## config.mk

```make
export PLATFORM = asap7
export DESIGN_NAME = uart_rx_core
export DESIGN_NICKNAME = d
export VERILOG_FILES = /design/src/rtl/uart_rx_core.sv
export SDC_FILE = /design/constraint.sdc
export NUM_CORES = 1
export LEC_CHECK = 0
export ABC_AREA = 1
export BUFFER_PORTS_ARGS = -buffer_cell BUFx2_ASAP7_75t_R
export CORE_MARGIN = 1.2
export CORE_UTILIZATION = 30
export CORNER = WC
export DETAILED_ROUTE_END_ITERATION = 16
export SETUP_SLACK_MARGIN = 2.0
export SLEW_MARGIN = 15
export SYNTH_ARGS = -nofsm -noshare
export SYNTH_HDL_FRONTEND = slang
export SYNTH_SLANG_ARGS = --single-unit
export TNS_END_PERCENT = 10
```

## constraint.sdc

```tcl
# times in ps, capacitances in fF
create_clock -name i_clk -period 1090 [get_ports i_clk]
set_clock_uncertainty 5 [all_clocks]
set_input_delay 218 -clock i_clk [delete_from_list [all_inputs] [get_ports i_clk]]
set_output_delay 218 -clock i_clk [all_outputs]
set_load 5 [all_outputs]
```

## src/rtl/uart_rx_core.sv

```systemverilog
// uart_rx_core: oversampling UART receiver.
// A 2-flop synchronizer feeds a framing FSM that finds the start bit, takes a
// 3-sample majority vote mid-bit, shifts data LSB-first, optionally checks
// parity, checks the stop bit and emits one-cycle result pulses.
module uart_rx_core #(
    parameter int Data_WIDTH = 8
) (
    input  logic                  i_clk,
    input  logic                  i_rst_n,
    input  logic                  i_rx_in,
    input  logic [5:0]            i_prescale,
    input  logic                  i_parity_enable,
    input  logic                  i_parity_type,
    output logic [Data_WIDTH-1:0] o_data,
    output logic                  o_data_valid,
    output logic                  o_parity_error,
    output logic                  o_stop_error
);

    localparam int BitCntW = (Data_WIDTH > 1) ? $clog2(Data_WIDTH) : 1;
    localparam logic [BitCntW-1:0] LastBit = BitCntW'(Data_WIDTH - 1);

    typedef enum logic [2:0] {
        ST_IDLE,
        ST_START,
        ST_DATA,
        ST_PARITY,
        ST_STOP
    } state_e;

    // Only 8, 16 and 32 are supported ratios; anything else falls back to 8.
    function automatic logic [5:0] legal_prescale(input logic [5:0] p);
        case (p)
            6'd8, 6'd16, 6'd32: return p;
            default:            return 6'd8;
        endcase
    endfunction

    // Synchronizer
    logic rx_meta_q;
    logic rx_s_q;

    // Frame state
    state_e                  state_q;
    logic [5:0]              edge_cnt_q;
    logic [BitCntW-1:0]      bit_cnt_q;
    logic [5:0]              prescale_q;
    logic                    parity_en_q;
    logic                    parity_type_q;
    logic [1:0]              samp_q;
    logic [Data_WIDTH-1:0]   shift_q;
    logic                    par_err_q;

    // Registered outputs
    logic [Data_WIDTH-1:0]   data_q;
    logic                    data_valid_q;
    logic                    parity_error_q;
    logic                    stop_error_q;

    // Decode helpers
    logic [5:0] half;
    logic       last_edge;
    logic       samp_lo;
    logic       samp_mid;
    logic       decide;
    logic       maj;
    logic       par_exp;

    // Two-flop synchronizer; resets to the idle (high) line level.
    always_ff @(posedge i_clk or negedge i_rst_n) begin
        if (!i_rst_n) begin
            rx_meta_q <= 1'b1;
            rx_s_q    <= 1'b1;
        end else begin
            // NOTE: non-blocking assignments let both flops sample the old values on the same edge,
            // which is what makes this a two-stage shift rather than a single wire.
            rx_meta_q <= i_rx_in;
            rx_s_q    <= rx_meta_q;
        end
    end

    // Sample-point decode and majority vote over the two captured samples plus the live one.
    always_comb begin
        // NOTE: every signal gets a value on every path here, so no latch can be inferred.
        half      = prescale_q >> 1;
        last_edge = (edge_cnt_q == prescale_q - 6'd1);
        samp_lo   = (edge_cnt_q == half - 6'd1);
        samp_mid  = (edge_cnt_q == half);
        decide    = (edge_cnt_q == half + 6'd1);
        maj       = (samp_q[0] & samp_q[1]) | (samp_q[0] & rx_s_q) | (samp_q[1] & rx_s_q);
        par_exp   = parity_type_q ? ~^shift_q : ^shift_q;
    end

    // Framing FSM with registered data and pulse outputs.
    always_ff @(posedge i_clk or negedge i_rst_n) begin
        if (!i_rst_n) begin
            state_q        <= ST_IDLE;
            edge_cnt_q     <= '0;
            bit_cnt_q      <= '0;
            prescale_q     <= 6'd8;
            parity_en_q    <= 1'b0;
            parity_type_q  <= 1'b0;
            samp_q         <= 2'b11;
            shift_q        <= '0;
            par_err_q      <= 1'b0;
            data_q         <= '0;
            data_valid_q   <= 1'b0;
            parity_error_q <= 1'b0;
            stop_error_q   <= 1'b0;
        end else begin
            // Pulses are low unless explicitly raised this cycle.
            data_valid_q   <= 1'b0;
            parity_error_q <= 1'b0;
            stop_error_q   <= 1'b0;

            if (state_q != ST_IDLE) begin
                if (samp_lo)  samp_q[0] <= rx_s_q;
                if (samp_mid) samp_q[1] <= rx_s_q;
                edge_cnt_q <= last_edge ? 6'd0 : edge_cnt_q + 6'd1;
            end

            case (state_q)
                ST_IDLE: begin
                    if (!rx_s_q) begin
                        state_q       <= ST_START;
                        edge_cnt_q    <= 6'd0;
                        bit_cnt_q     <= '0;
                        par_err_q     <= 1'b0;
                        prescale_q    <= legal_prescale(i_prescale);
                        parity_en_q   <= i_parity_enable;
                        parity_type_q <= i_parity_type;
                    end
                end

                ST_START: begin
                    if (decide && maj) begin
                        // Start bit did not hold low through mid-bit: treat as a glitch.
                        state_q    <= ST_IDLE;
                        edge_cnt_q <= 6'd0;
                    end else if (last_edge) begin
                        state_q   <= ST_DATA;
                        bit_cnt_q <= '0;
                    end
                end

                ST_DATA: begin
                    if (decide) shift_q <= {maj, shift_q[Data_WIDTH-1:1]};
                    if (last_edge) begin
                        if (bit_cnt_q == LastBit) begin
                            state_q <= parity_en_q ? ST_PARITY : ST_STOP;
                        end else begin
                            bit_cnt_q <= bit_cnt_q + 1'b1;
                        end
                    end
                end

                ST_PARITY: begin
                    if (decide)    par_err_q <= (maj != par_exp);
                    if (last_edge) state_q   <= ST_STOP;
                end

                ST_STOP: begin
                    if (decide) begin
                        stop_error_q   <= ~maj;
                        parity_error_q <= par_err_q;
                        if (maj && !par_err_q) begin
                            data_q       <= shift_q;
                            data_valid_q <= 1'b1;
                        end
                    end
                    if (last_edge) state_q <= ST_IDLE;
                end

                default: begin
                    state_q    <= ST_IDLE;
                    edge_cnt_q <= 6'd0;
                end
            endcase
        end
    end

    assign o_data         = data_q;
    assign o_data_valid   = data_valid_q;
    assign o_parity_error = parity_error_q;
    assign o_stop_error   = stop_error_q;

endmodule

```

# [Word-level counts from Yosys, hierarchy flattened]
# Cells that the tools add are included.
[totals] elab_cells=101 inputBits=11 output_inout_bits=11 reg_bits=44
[op_classes] n_reduce_logical=19 n_eq_ne=23 n_addsub=5 n_mux=31 bitwise=7
[op_table] operator="3-bit 2-to-1 mux" n=12
[op_table] operator="6-bit 2-to-1 mux" n=5
[op_table] operator="6-bit equality test" n=3
[op_table] operator="2-bit inequality test, second input constant" n=9
[op_table] operator="6-bit one-hot mux with 3 select lines" n=1
[op_table] operator="3-bit one-hot mux with 5 select lines" n=1
[op_table] operator="6-bit AND reduction" n=2
[op_table] operator="1-bit 2-to-1 mux" n=10
[op_table] operator="3-bit one-hot mux with 3 select lines" n=1
[op_table] operator="2-bit AND reduction" n=4
[op_table] operator="8-bit XNOR reduction" n=1
[op_table] operator="8-bit parity" n=1
[op_table] operator="5-bit by 1-bit adder with 6-bit output, second input constant" n=1
[op_table] operator="6-bit by 1-bit adder with 6-bit output, second input constant" n=1
[op_table] operator="3-bit by 2-bit equality test with 1-bit output, second input constant" n=2
[op_table] operator="3-bit equality test, second input constant" n=2
[op_table] operator="6-bit by 4-bit equality test with 1-bit output, second input constant" n=1
[op_table] operator="6-bit by 5-bit equality test with 1-bit output" n=1
[op_table] operator="6-bit by 5-bit equality test with 1-bit output, second input constant" n=1
[op_table] operator="6-bit equality test, second input constant" n=1
[op_table] operator="3-bit AND reduction" n=2
[op_table] operator="3-bit nonzero test" n=2
[op_table] operator="3-bit OR reduction" n=2
[op_table] operator="5-bit by 1-bit subtractor with 6-bit output, second input constant" n=1
[op_table] operator="13 further kinds" n=18

# [Longest topological paths before layout]
# Gate-level depths: netlist (run 1).
[logic_depth] word_depth=7 mapped_depth=10 depth_no_buf=9

# [Worst setup path after synthesis (run 1)]
# OpenSTA, ideal clock, no wires.
[synth_path] path_type="flip-flop to flip-flop" startpoint="register state_q[2]" endpoint="register edge_cnt_q[1]" path_stages_with_launch=8 path_slack_ps=663.5 setup_time_ps=35.7 synth_period_minus_slack_ps=426.5 arrival_ps=385.8 path_buffers=0 required_ps=1049.3 path_cell_list="DFFASRHQNx1 > INVx1 > AND3x1 > INVx1 > NAND2x1 > AOI21x1 > OAI21x1 > AND3x2"
[synth_between] elab_chain_len=4 word_cells_on_any_way=11 classes_between="eq/ne: 4; mux: 4; reduce/logical: 3"
[synth_rtl] element="from (decl)" line="44" text="state_e state_q;"
[synth_rtl] element="from (signal assigned)" line="150" text="state_q <= parity_en_q ? ST_PARITY : ST_STOP;"
[synth_rtl] element="3-bit nonzero test" line="116" text="if (state_q != ST_IDLE) begin"
[synth_rtl] element="6-bit 2-to-1 mux" line="116"
[synth_rtl] element="6-bit 2-to-1 mux (on tied branches)" line="124, 136"
[synth_rtl] element="6-bit one-hot mux with 3 select lines *" line="122" text="case (state_q)"
[synth_rtl] element="to (signal assigned)" line="119" text="edge_cnt_q <= last_edge ? 6'd0 : edge_cnt_q + 6'd1;"
[synth_rtl] element="to (decl)" line="45" text="logic [5:0] edge_cnt_q;"
# Mark *: on every way between the ends. The rest lies on a longest branch, timed or not.
# A chain may end at the register's enable or synchronous reset.

# [Worst setup path after layout (run 1)]
[layout_path] startpoint="register prescale_q[4]" endpoint="register data_q[5] (netlist: o_data[5])"
[layout_between] elab_chain_len=3
[layout_rtl] element="from (decl)" line="47" text="logic [5:0] prescale_q;"
[layout_rtl] element="from (signal assigned)" line="129" text="prescale_q <= legal_prescale(i_prescale);"
[layout_rtl] element="5-bit by 1-bit adder with 6-bit output" line="89" text="decide = (edge_cnt_q == half + 6'd1);"
[layout_rtl] element="6-bit equality test" line="89"
[layout_rtl] element="3-bit AND reduction (no source line)"
[layout_rtl] element="to (signal assigned)" line="167" text="data_q <= shift_q;"
[layout_rtl] element="to (decl)" line="55" text="logic [Data_WIDTH-1:0] data_q;"
# No other way between the ends.

==> flow_summary.json, run 1 <==
{
  "status": "finished clean",
  "m3_length_um": 281,
  "numCtsBuffers": 5,
  "power.internal_mw": 0.0892,
  "grt-busiest-layer": "M2",
  "synth.distinct_cells": 30,
  "reg2reg_depth": 8,
  "io-pin-count": 22,
  "cp_slowest_stage_delay_ps": 148,
  "combPwrFrac": 0.530,
  "cts_tree": "done",
  "grt_max_degree": 25,
  "period_needed_ps": 496,
  "sw_frac_of_total": 0.434,
  "path_max_fanout": 8,
  "first_pass_iters": 4,
  "cts_root_buf": "BUFx4",
  "ant_nets": 0,
  "maxSlewViolCount": 0,
  "start_util": 0.310,
  "seq_area_frac_synth": 0.424,
  "start_kind": "flop",
  "overflow": 0,
  "slew-limit-headroom": 0.491,
  "grt_use_total": 0.0417,
  "clk_latency_ps": 81,
  "syn-mean-instance-area_um2": 0.139,
  "hold_depth": 1,
  "netlist_area_um2": 36.7,
  "cts_buffer_depth": 2,
  "ys_warn_count": 1,
  "power.density_nw_per_um2": 3720,
  "drive_gt1_frac": 0.226,
  "portBuffers": 21,
  "r2r_slack_ps": 594,
  "core-area_um2": 118,
  "setup_tns_ps": 0,
  "worstSetupPathType": "flop to flop",
  "fin_cells": 408,
  "multi_input_area_um2": 17.9,
  "seq_area_um2": 15.5,
  "clk_pin_slew_worst_paths_ps": 38,
  "diodes": 0,
  "ctsHoldBuffers": 0,
  "avgViaCountPerCell": 5.51,
  "cts.sink_count": 41,
  "grt_pass1_wl_um": 995,
  "crit_arrival_ps": 543,
  "finalCritPeriodShare": 0.455,
  "ys_ff_latch": 41,
  "area_growth_pct": 16.0,
  "worst_slew_pin_slew_ps": 163,
  "hold_end": "rx_s_q",
  "grtUsagem4": 0.0156,
  "endpoint_kind": "flop",
  "htree_levels": 2,
  "drt-m2-wl_um": 245,
  "fillCellCount": 588,
  "rsz0062_at_grt": "false",
  "dp.cells": 398,
  "leakage_nw": 397,
  "pwr-share-clk": 0.152,
  "drcViolationCount": 0,
  "die_w_um": 13.5,
  "via_count": 2247,
  "cts_setup_buffers": 0,
  "r2r-end": "o_data[5]",
  "cp.required_ps": 1137,
  "hpwlAfterDp_um": 455,
  "crit_slowest_cell": "DFFASRHQNx1",
  "gp_congestion": 0.564,
  "cts_resized": 0,
  "ir_drop_mv": 1.19,
  "power_switching_mw": 0.0688,
  "hold_viol": 0,
  "design.die.area_um2": 181,
  "grt_pass1_vias": 2169,
  "hold_path.class": "flop to flop",
  "hp-start": "rx_meta_q",
  "power.share.sequential": 0.318,
  "drtIter0Drc": 55,
  "cap_violations": 0,
  "syn_inst": 264,
  "post_drt_wl_per_cell_um": 1.42,
  "r2r_start": "prescale_q[4]",
  "rows": 40,
  "nets": 338,
  "timing.fmax_ghz": 2.02,
  "setup_violations": 0,
  "use_m2": 0.0972,
  "die_h_um": 13.5,
  "drt-total-wl_um": 578,
  "path_cells": "XOR2x1 > NOR2x2 > NAND3x1 > OR3x1 > BUFx6f > BUFx4f > NAND2x1 > OAI21x1",
  "dr_wl_m4_um": 38,
  "m3_usage": 0.0814
}
==> routing by layer <==
layer / vias to the layer above / share of wire
M7: - / 0
M6: 0 / 0
M5: 0 / 0.021
M4: 13 / 0.066
M3: 78 / 0.49
M2: 1249 / 0.42
M1: 907 / -
==> power groups by stage <==
stage / sequential [mW] / combinational, mW / clock (mW)
global route: 0.0514 / 0.0891 / 0.0259
detailed placement: 0.0513 / 0.0843 / 0
floorplan: 0.0453 / 0.0849 / 0
CTS: 0.0505 / 0.0846 / 0.0248
finish: 0.0504 / 0.0839 / 0.0241
global placement: 0.0510 / 0.0841 / 0
==> layout by cell type (no fill, tap or decap), drive strengths merged, types with 2 or more instances in the layout <==
master	n
AND2	8
AND3	19
AO21	14
AOI21	10
BUF	31
DFFASRHQN	41
INV	48
NAND2	35
NAND3	3
NOR2	21
OA21	3
OAI21	23
OR3	4
OR4	2
TIEHI	41
XNOR2	4
XOR2	16
==> critical path: cells and delay by family, from the launching register on <==
kind / cells / cell delay [ps]
and+or+nand+nor: 4 / 142
DFF: 1 / 148
buffers and inverters: 2 / 86
xor gates and xnor gates: 1 / 69
AOI/OAI and AO/OA: 1 / 13
==> worst max-delay path by stage <==
stage / from / end / slack (ps) / cells past startpoint
floorplan: state_q[2] / edge_cnt_q[1] / 664 / 7
finish: prescale_q[4] / o_data[5] / 594 / 8
global route: prescale_q[4] / o_data[5] / 572 / 8
global placement: prescale_q[4] / o_data[4] / 577 / 6
detailed placement: prescale_q[4] / o_data[5] / 560 / 6
CTS: prescale_q[4] / o_data[5] / 552 / 6
==> synthesized netlist by cell type <==
library cell | instances | area (um^2)
OA21x2 | 3 | 0.306
MAJx2 | 1 | 0.131
AO21x1 | 14 | 1.22
AND2x2 | 8 | 0.700
BUFx6f | 4 | 0.583
INVx1 | 46 | 2.01
XNOR2x2 | 4 | 0.642
AND3x1 | 15 | 1.31
NAND2x1 | 32 | 2.80
BUFx3 | 1 | 0.0875
XOR2x2 | 15 | 2.41
NOR2x1 | 18 | 1.57
DFFASRHQNx1 | 41 | 15.5
INVx2 | 1 | 0.0583
AND3x2 | 4 | 0.408
AND5x1 | 1 | 0.117
OAI21x1 | 23 | 2.68
OR3x1 | 4 | 0.350
BUFx2 | 2 | 0.146
NAND3x1 | 3 | 0.481
AO22x1 | 1 | 0.131
AOI21x1 | 10 | 1.17
NOR2x2 | 3 | 0.437
BUFx12f | 1 | 0.262
OR4x1 | 2 | 0.204
TIEHIx1 | 1 | 0.0437
AND4x1 | 1 | 0.102
NAND2x2 | 3 | 0.437
XOR2x1 | 1 | 0.175
NOR3x1 | 1 | 0.160
==> registers in the layout, summed over array words and instances, names as in the netlist <==
signal and cells:
shift_q 8, bit_cnt_q 3, par_err_q 1, prescale_q 3, rx_s_q 1, o_parity_error 1
samp_q 2, o_data_valid 1, o_data 8, parity_type_q 1, rx_meta_q 1, edge_cnt_q 6
o_stop_error 1, parity_en_q 1, state_q 3
==> cell type report <==
cell class | count | area share
multi-input combinational | 167 | 0.422
sequential | 41 | 0.365
tap | 80 | 0.0548
inverter | 47 | 0.0487
timing repair buffer | 24 | 0.0439
tie | 41 | 0.0422
clock buffer | 7 | 0.0209
clock inverter | 1 | 0.00240
==> stage by stage <==
stage | utilization | power, mW | hold slack [ps] | area (um^2) | worst slack [ps]
6_report | 0.359 | 0.158 | 62.6 | 42.5 | 594
2_1_floorplan | - | 0.130 | 62.2 | 38.4 | 664
3_5_place_dp | 0.349 | 0.136 | 63.6 | 41.3 | 560
5_1_grt | 0.359 | 0.166 | 64.9 | 42.5 | 572
3_3_place_gp | 0.349 | 0.135 | 62.8 | 41.3 | 577
4_1_cts | 0.357 | 0.160 | 63.3 | 42.3 | 552
==> cell families (layout without fill, tap and decap cells) <==
logic type | after synthesis | count (layout) | synth area share
AO/OA/AOI/OAI | 51 | 51 | 0.150
XOR/XNOR | 20 | 20 | 0.0878
adder cells (fa/ha/maj) | 1 | 1 | 0.00358
buffers and inverters | 55 | 79 | 0.0859
flip-flops | 41 | 41 | 0.424
other | 1 | 41 | 0.00119
AND/OR/NAND/NOR | 95 | 95 | 0.248
(Power assumes the default switching activity.)
==> run 2: changes to the inputs <==
- clock period: 1090 -> 487 ps (I/O delays scaled with it)
==> flow_summary.json, run 2 (synthesis results as in run 1) <==
{
  "endpoint_kind": "flop",
  "path_buf_inv": 2,
  "worstSetupPathType": "flop to flop",
  "setup_tns_ps": 0,
  "power.internal_mw": 0.193,
  "finalCritPeriodShare": 0.959,
  "grt-busiest-layer": "M2",
  "r2r-end": "edge_cnt_q[1]",
  "layout_common_cells": "INVx1 (46), DFFASRHQNx1 (41), TIEHIx1 (41), BUFx2 (33), NAND2x1 (32)",
  "period_needed_ps": 467,
  "hold_end": "rx_meta_q",
  "grt_pass1_wl_um": 986,
  "crit_slowest_cell": "DFFASRHQNx1",
  "via_count": 2315,
  "sw_frac_of_total": 0.450,
  "hp-start": "i_rx_in",
  "area_growth_pct": 17.1,
  "drtIter0Drc": 23,
  "fin_cells": 418,
  "cap_violations": 0,
  "path_max_fanout": 8,
  "hold_viol": 0,
  "cts_resized": 0,
  "cts.sink_count": 41,
  "core-area_um2": 118,
  "post_drt_wl_per_cell_um": 1.43,
  "setup_violations": 0,
  "power_switching_mw": 0.158,
  "diodes": 0,
  "reg2reg_depth": 7,
  "grt_use_total": 0.0419,
  "portBuffers": 21,
  "power.density_nw_per_um2": 8200,
  "seq_area_um2": 15.5,
  "hpwlAfterDp_um": 473,
  "design.die.area_um2": 181,
  "multi_input_area_um2": 17.9,
  "maxSlewViolCount": 0,
  "avgViaCountPerCell": 5.54,
  "overflow": 0,
  "path_common_cell": "INVx1",
  "cts_tree": "done",
  "start_util": 0.310,
  "hold_depth": 2,
  "worst_slew_pin_slew_ps": 203,
  "grt_pass1_vias": 2181,
  "numCtsBuffers": 5,
  "drive_gt1_frac": 0.249,
  "grtUsagem4": 0.0141,
  "cts_buffer_depth": 2,
  "timing.fmax_ghz": 2.14,
  "ant_nets": 0,
  "pwr-share-clk": 0.130,
  "placed_area_um2": 42.1,
  "drcViolationCount": 0,
  "status": "finished clean",
  "rows": 40,
  "nets": 348,
  "htree_levels": 2,
  "m3_usage": 0.0822,
  "cp_slowest_stage_delay_ps": 132,
  "crit_arrival_ps": 519,
  "cts_root_buf": "BUFx4",
  "clk_latency_ps": 84,
  "path_cells": "INVx1 > AND3x1 > INVx1 > NAND2x1 > AOI21x1 > OAI21x1 > AND3x2",
  "r2r_start": "state_q[2]",
  "leakage_nw": 399,
  "cp.required_ps": 539,
  "die_h_um": 13.5,
  "clk_pin_slew_worst_paths_ps": 39,
  "fillCellCount": 610,
  "power.share.sequential": 0.312,
  "ir_drop_mv": 2.59,
  "cts_setup_buffers": 0,
  "first_pass_iters": 2,
  "cp_top_family": "simple AND/OR/NAND/NOR gates",
  "r2r_slack_ps": 20,
  "rsz0062_at_grt": "false",
  "combPwrFrac": 0.558,
  "start_kind": "flop",
  "io-pin-count": 22,
  "hold_path.class": "input pin to flop",
  "drt-total-wl_um": 597,
  "use_m2": 0.0975,
  "gp_congestion": 0.541,
  "finalInstanceArea_um2": 43.0,
  "final_common_cell": "INVx1",
  "die_w_um": 13.5,
  "grt_max_degree": 28,
  "slew-limit-headroom": 0.366,
  "dp.cells": 409
}
## run 2: cell types whose count changed in the layout (fill, tap and decap cells not counted), sizes merged
cell  previous run  this run
BUF             31        39
INV             48        50
## run 2: how the worst max path moves through the flow
stage	to	slack (ps)	from	cells past startpoint
5_1_grt	edge_cnt_q[3]	3	state_q[2]	7
3_3_place_gp	edge_cnt_q[4]	29	state_q[2]	7
2_1_floorplan	edge_cnt_q[1]	61	state_q[2]	7
6_report	edge_cnt_q[1]	20	state_q[2]	7
3_5_place_dp	edge_cnt_q[4]	26	state_q[2]	7
4_1_cts	edge_cnt_q[1]	22	state_q[2]	7
## run 2: repair_timing
item,CTS,global route
setup endpoints to repair,0,0
endpoints found under the hold margin,0,1
hold buffers,0,1
## run 2: area by class of cell
type,instances,area share
clock buffers,5,0.0119
clock inverters,3,0.00611
inverters,47,0.0482
multi-input cells,167,0.418
flip-flops and latches,41,0.362
well taps,80,0.0543
tie cells,41,0.0418
repair buffers,34,0.0580
## run 2: per-layer routing
layer,wire (um),share of wire,vias up
M5,15,0.025,0
M6,0,0,0
M4,40,0.067,17
M7,0,0,-
M2,254,0.43,1298
M3,286,0.48,73
M1,-,-,927
## run 2: through the flow
stage          hold slack [ps]  worst slack (ps)  power [mW]   util
2_1_floorplan             49.6              60.5       0.291      -
3_3_place_gp              63.0              29.3       0.308  0.356
3_5_place_dp              64.1              25.8       0.309  0.356
4_1_cts                   3.11              22.2       0.355  0.362
5_1_grt                   26.6              2.73       0.369  0.363
6_report                  30.4              19.9       0.352  0.363
## run 2: power by group through the flow
stage,sequential (mW),combinational (mW),clock (mW)
finish,0.110,0.197,0.0456
CTS,0.110,0.198,0.0471
detailed placement,0.112,0.197,0
global route,0.112,0.207,0.0496
global placement,0.111,0.196,0
floorplan,0.101,0.190,0
## run 2: worst reg2reg max path, stage delays in order (launching register included)
cell,delay (ps)
DFFASRHQNx1,132
INVx1,43
AND3x1,53
INVx1,24
NAND2x1,30
AOI21x1,30
OAI21x1,61
AND3x2,64
==> run 3: changes to the inputs <==
- PLACE_DENSITY_LB_ADDON: not set -> 0.25
==> flow_summary.json, run 3 (synthesis results as in run 1) <==
{
  "crit_slowest_cell": "DFFASRHQNx1",
  "hold_slack_ps": 6.93,
  "endpoint_kind": "flop",
  "rsz0062_at_grt": "false",
  "first_pass_iters": 2,
  "finalCritPeriodShare": 0.945,
  "drt-total-wl_um": 591,
  "power.density_nw_per_um2": 8210,
  "placed_area_um2": 42.2,
  "overflow": 0,
  "die_w_um": 13.5,
  "hold_viol": 0,
  "slew-limit-headroom": 0.523,
  "design.die.area_um2": 181,
  "rows": 40,
  "power.internal_mw": 0.194,
  "leakage_nw": 398,
  "cts_resized": 0,
  "htree_levels": 2,
  "final_common_cell": "INVx1",
  "via_count": 2297,
  "die_h_um": 13.5,
  "fillCellCount": 608,
  "grt_pass1_vias": 2207,
  "setup_tns_ps": 0,
  "power.share.sequential": 0.304,
  "hold_depth": 1,
  "timing.fmax_ghz": 2.17,
  "worst_slew_pin_slew_ps": 152,
  "numCtsBuffers": 5,
  "grt_max_degree": 20,
  "clk_latency_ps": 82,
  "fin_cells": 418,
  "cts_setup_buffers": 0,
  "start_util": 0.310,
  "worstSetupPathType": "flop to flop",
  "cp_slowest_stage_delay_ps": 110,
  "drive_gt1_frac": 0.249,
  "grt_use_total": 0.0421,
  "start_kind": "flop",
  "finish.utilization": 0.363,
  "gp_congestion": 0.549,
  "crit_start": "prescale_q[3]",
  "sw_frac_of_total": 0.448,
  "layout_common_cells": "INVx1 (46), DFFASRHQNx1 (41), TIEHIx1 (41), BUFx2 (33), NAND2x1 (32)",
  "path_max_fanout": 8,
  "ctsHoldBuffers": 0,
  "hpwlAfterDp_um": 481,
  "core-area_um2": 118,
  "multi_input_area_um2": 17.9,
  "cts.sink_count": 41,
  "r2r_start": "prescale_q[3]",
  "diodes": 0,
  "finalPower_mw": 0.353,
  "drcViolationCount": 0,
  "ir_drop_mv": 2.53,
  "worst_slack_ps": 26.7,
  "combPwrFrac": 0.568,
  "hold_path.class": "input pin to flop",
  "cts_tree": "done",
  "path_cells": "BUFx2 > NAND2x2 > INVx1 > OAI21x1 > AOI21x1 > NAND2x2 > INVx2 > OAI21x1 > AND3x2",
  "finalInstanceArea_um2": 43.0,
  "power_switching_mw": 0.158,
  "seq_area_um2": 15.5,
  "cts_buffer_depth": 2,
  "clk_pin_slew_worst_paths_ps": 37,
  "status": "finished clean",
  "area_growth_pct": 17.1,
  "io-pin-count": 22,
  "dp.cells": 410,
  "drtIter0Drc": 31,
  "maxSlewViolCount": 0,
  "dpl_worst_slack_ps": 24.3,
  "grt_pass1_wl_mm": 1.00,
  "hp-start": "i_rx_in",
  "avgViaCountPerCell": 5.50,
  "ant_nets": 0,
  "cap_violations": 0,
  "setup_violations": 0,
  "crit_arrival_ps": 513,
  "cts_root_buf": "BUFx4",
  "post_drt_wl_per_cell_um": 1.41,
  "period_needed_ps": 460,
  "cp.required_ps": 540,
  "nets": 348,
  "pwr-share-clk": 0.128,
  "reg2reg_depth": 9,
  "portBuffers": 21
}
run 3: cell count changes in the layout (fill, tap and decap cells not counted):
cell,previous run,this run
INVx5,1,0
INVx4,1,0
INVx6,0,1
INVx3,1,2
run 3: area by class of cell:
| cell class | instances | area share |
|---|---|---|
| tie cells | 41 | 0.0418 |
| flip-flops and latches | 41 | 0.362 |
| inverters | 47 | 0.0482 |
| clock inverters | 3 | 0.00611 |
| clock buffers | 5 | 0.0119 |
| well taps | 80 | 0.0543 |
| multi-input cells | 167 | 0.418 |
| repair buffers | 34 | 0.0580 |
run 3: power groups by stage:
stage	Clock, mW	Combinational [mW]	Sequential, mW
6_report	0.0451	0.200	0.107
5_1_grt	0.0491	0.211	0.109
4_1_cts	0.0465	0.202	0.108
3_5_place_dp	0	0.201	0.109
3_3_place_gp	0	0.200	0.109
2_1_floorplan	0	0.190	0.101
run 3: layer usage:
layer / track usage / part of all wire / wire length, um
M7: 0 / 0 / 0
M6: 0 / 0 / 0
M5: 0.0104 / 0.025 / 15
M4: 0.0130 / 0.056 / 33
M3: 0.0840 / 0.48 / 286
M2: 0.0974 / 0.43 / 255
run 3: worst paths after layout:
| check | endpoint | slack (ps) |
|---|---|---|
| worst max-delay path | edge_cnt_q[1] | 27 |
| worst min-delay path | rx_meta_q | 7 |
| max in group asynchronous | shift_q[7] | 309 |
| min in group asynchronous | o_data[0] | 24 |
| worst min register to register | rx_s_q | 63 |
| worst max register to register | edge_cnt_q[1] | 27 |
run 3: critical path: cells and delay by family (launching register included):
family,cells,cell delay (ps)
buffers and inverters,3,101
AO/OA/AOI/OAI,3,103
flip-flops,1,110
AND/OR/NAND/NOR,3,115
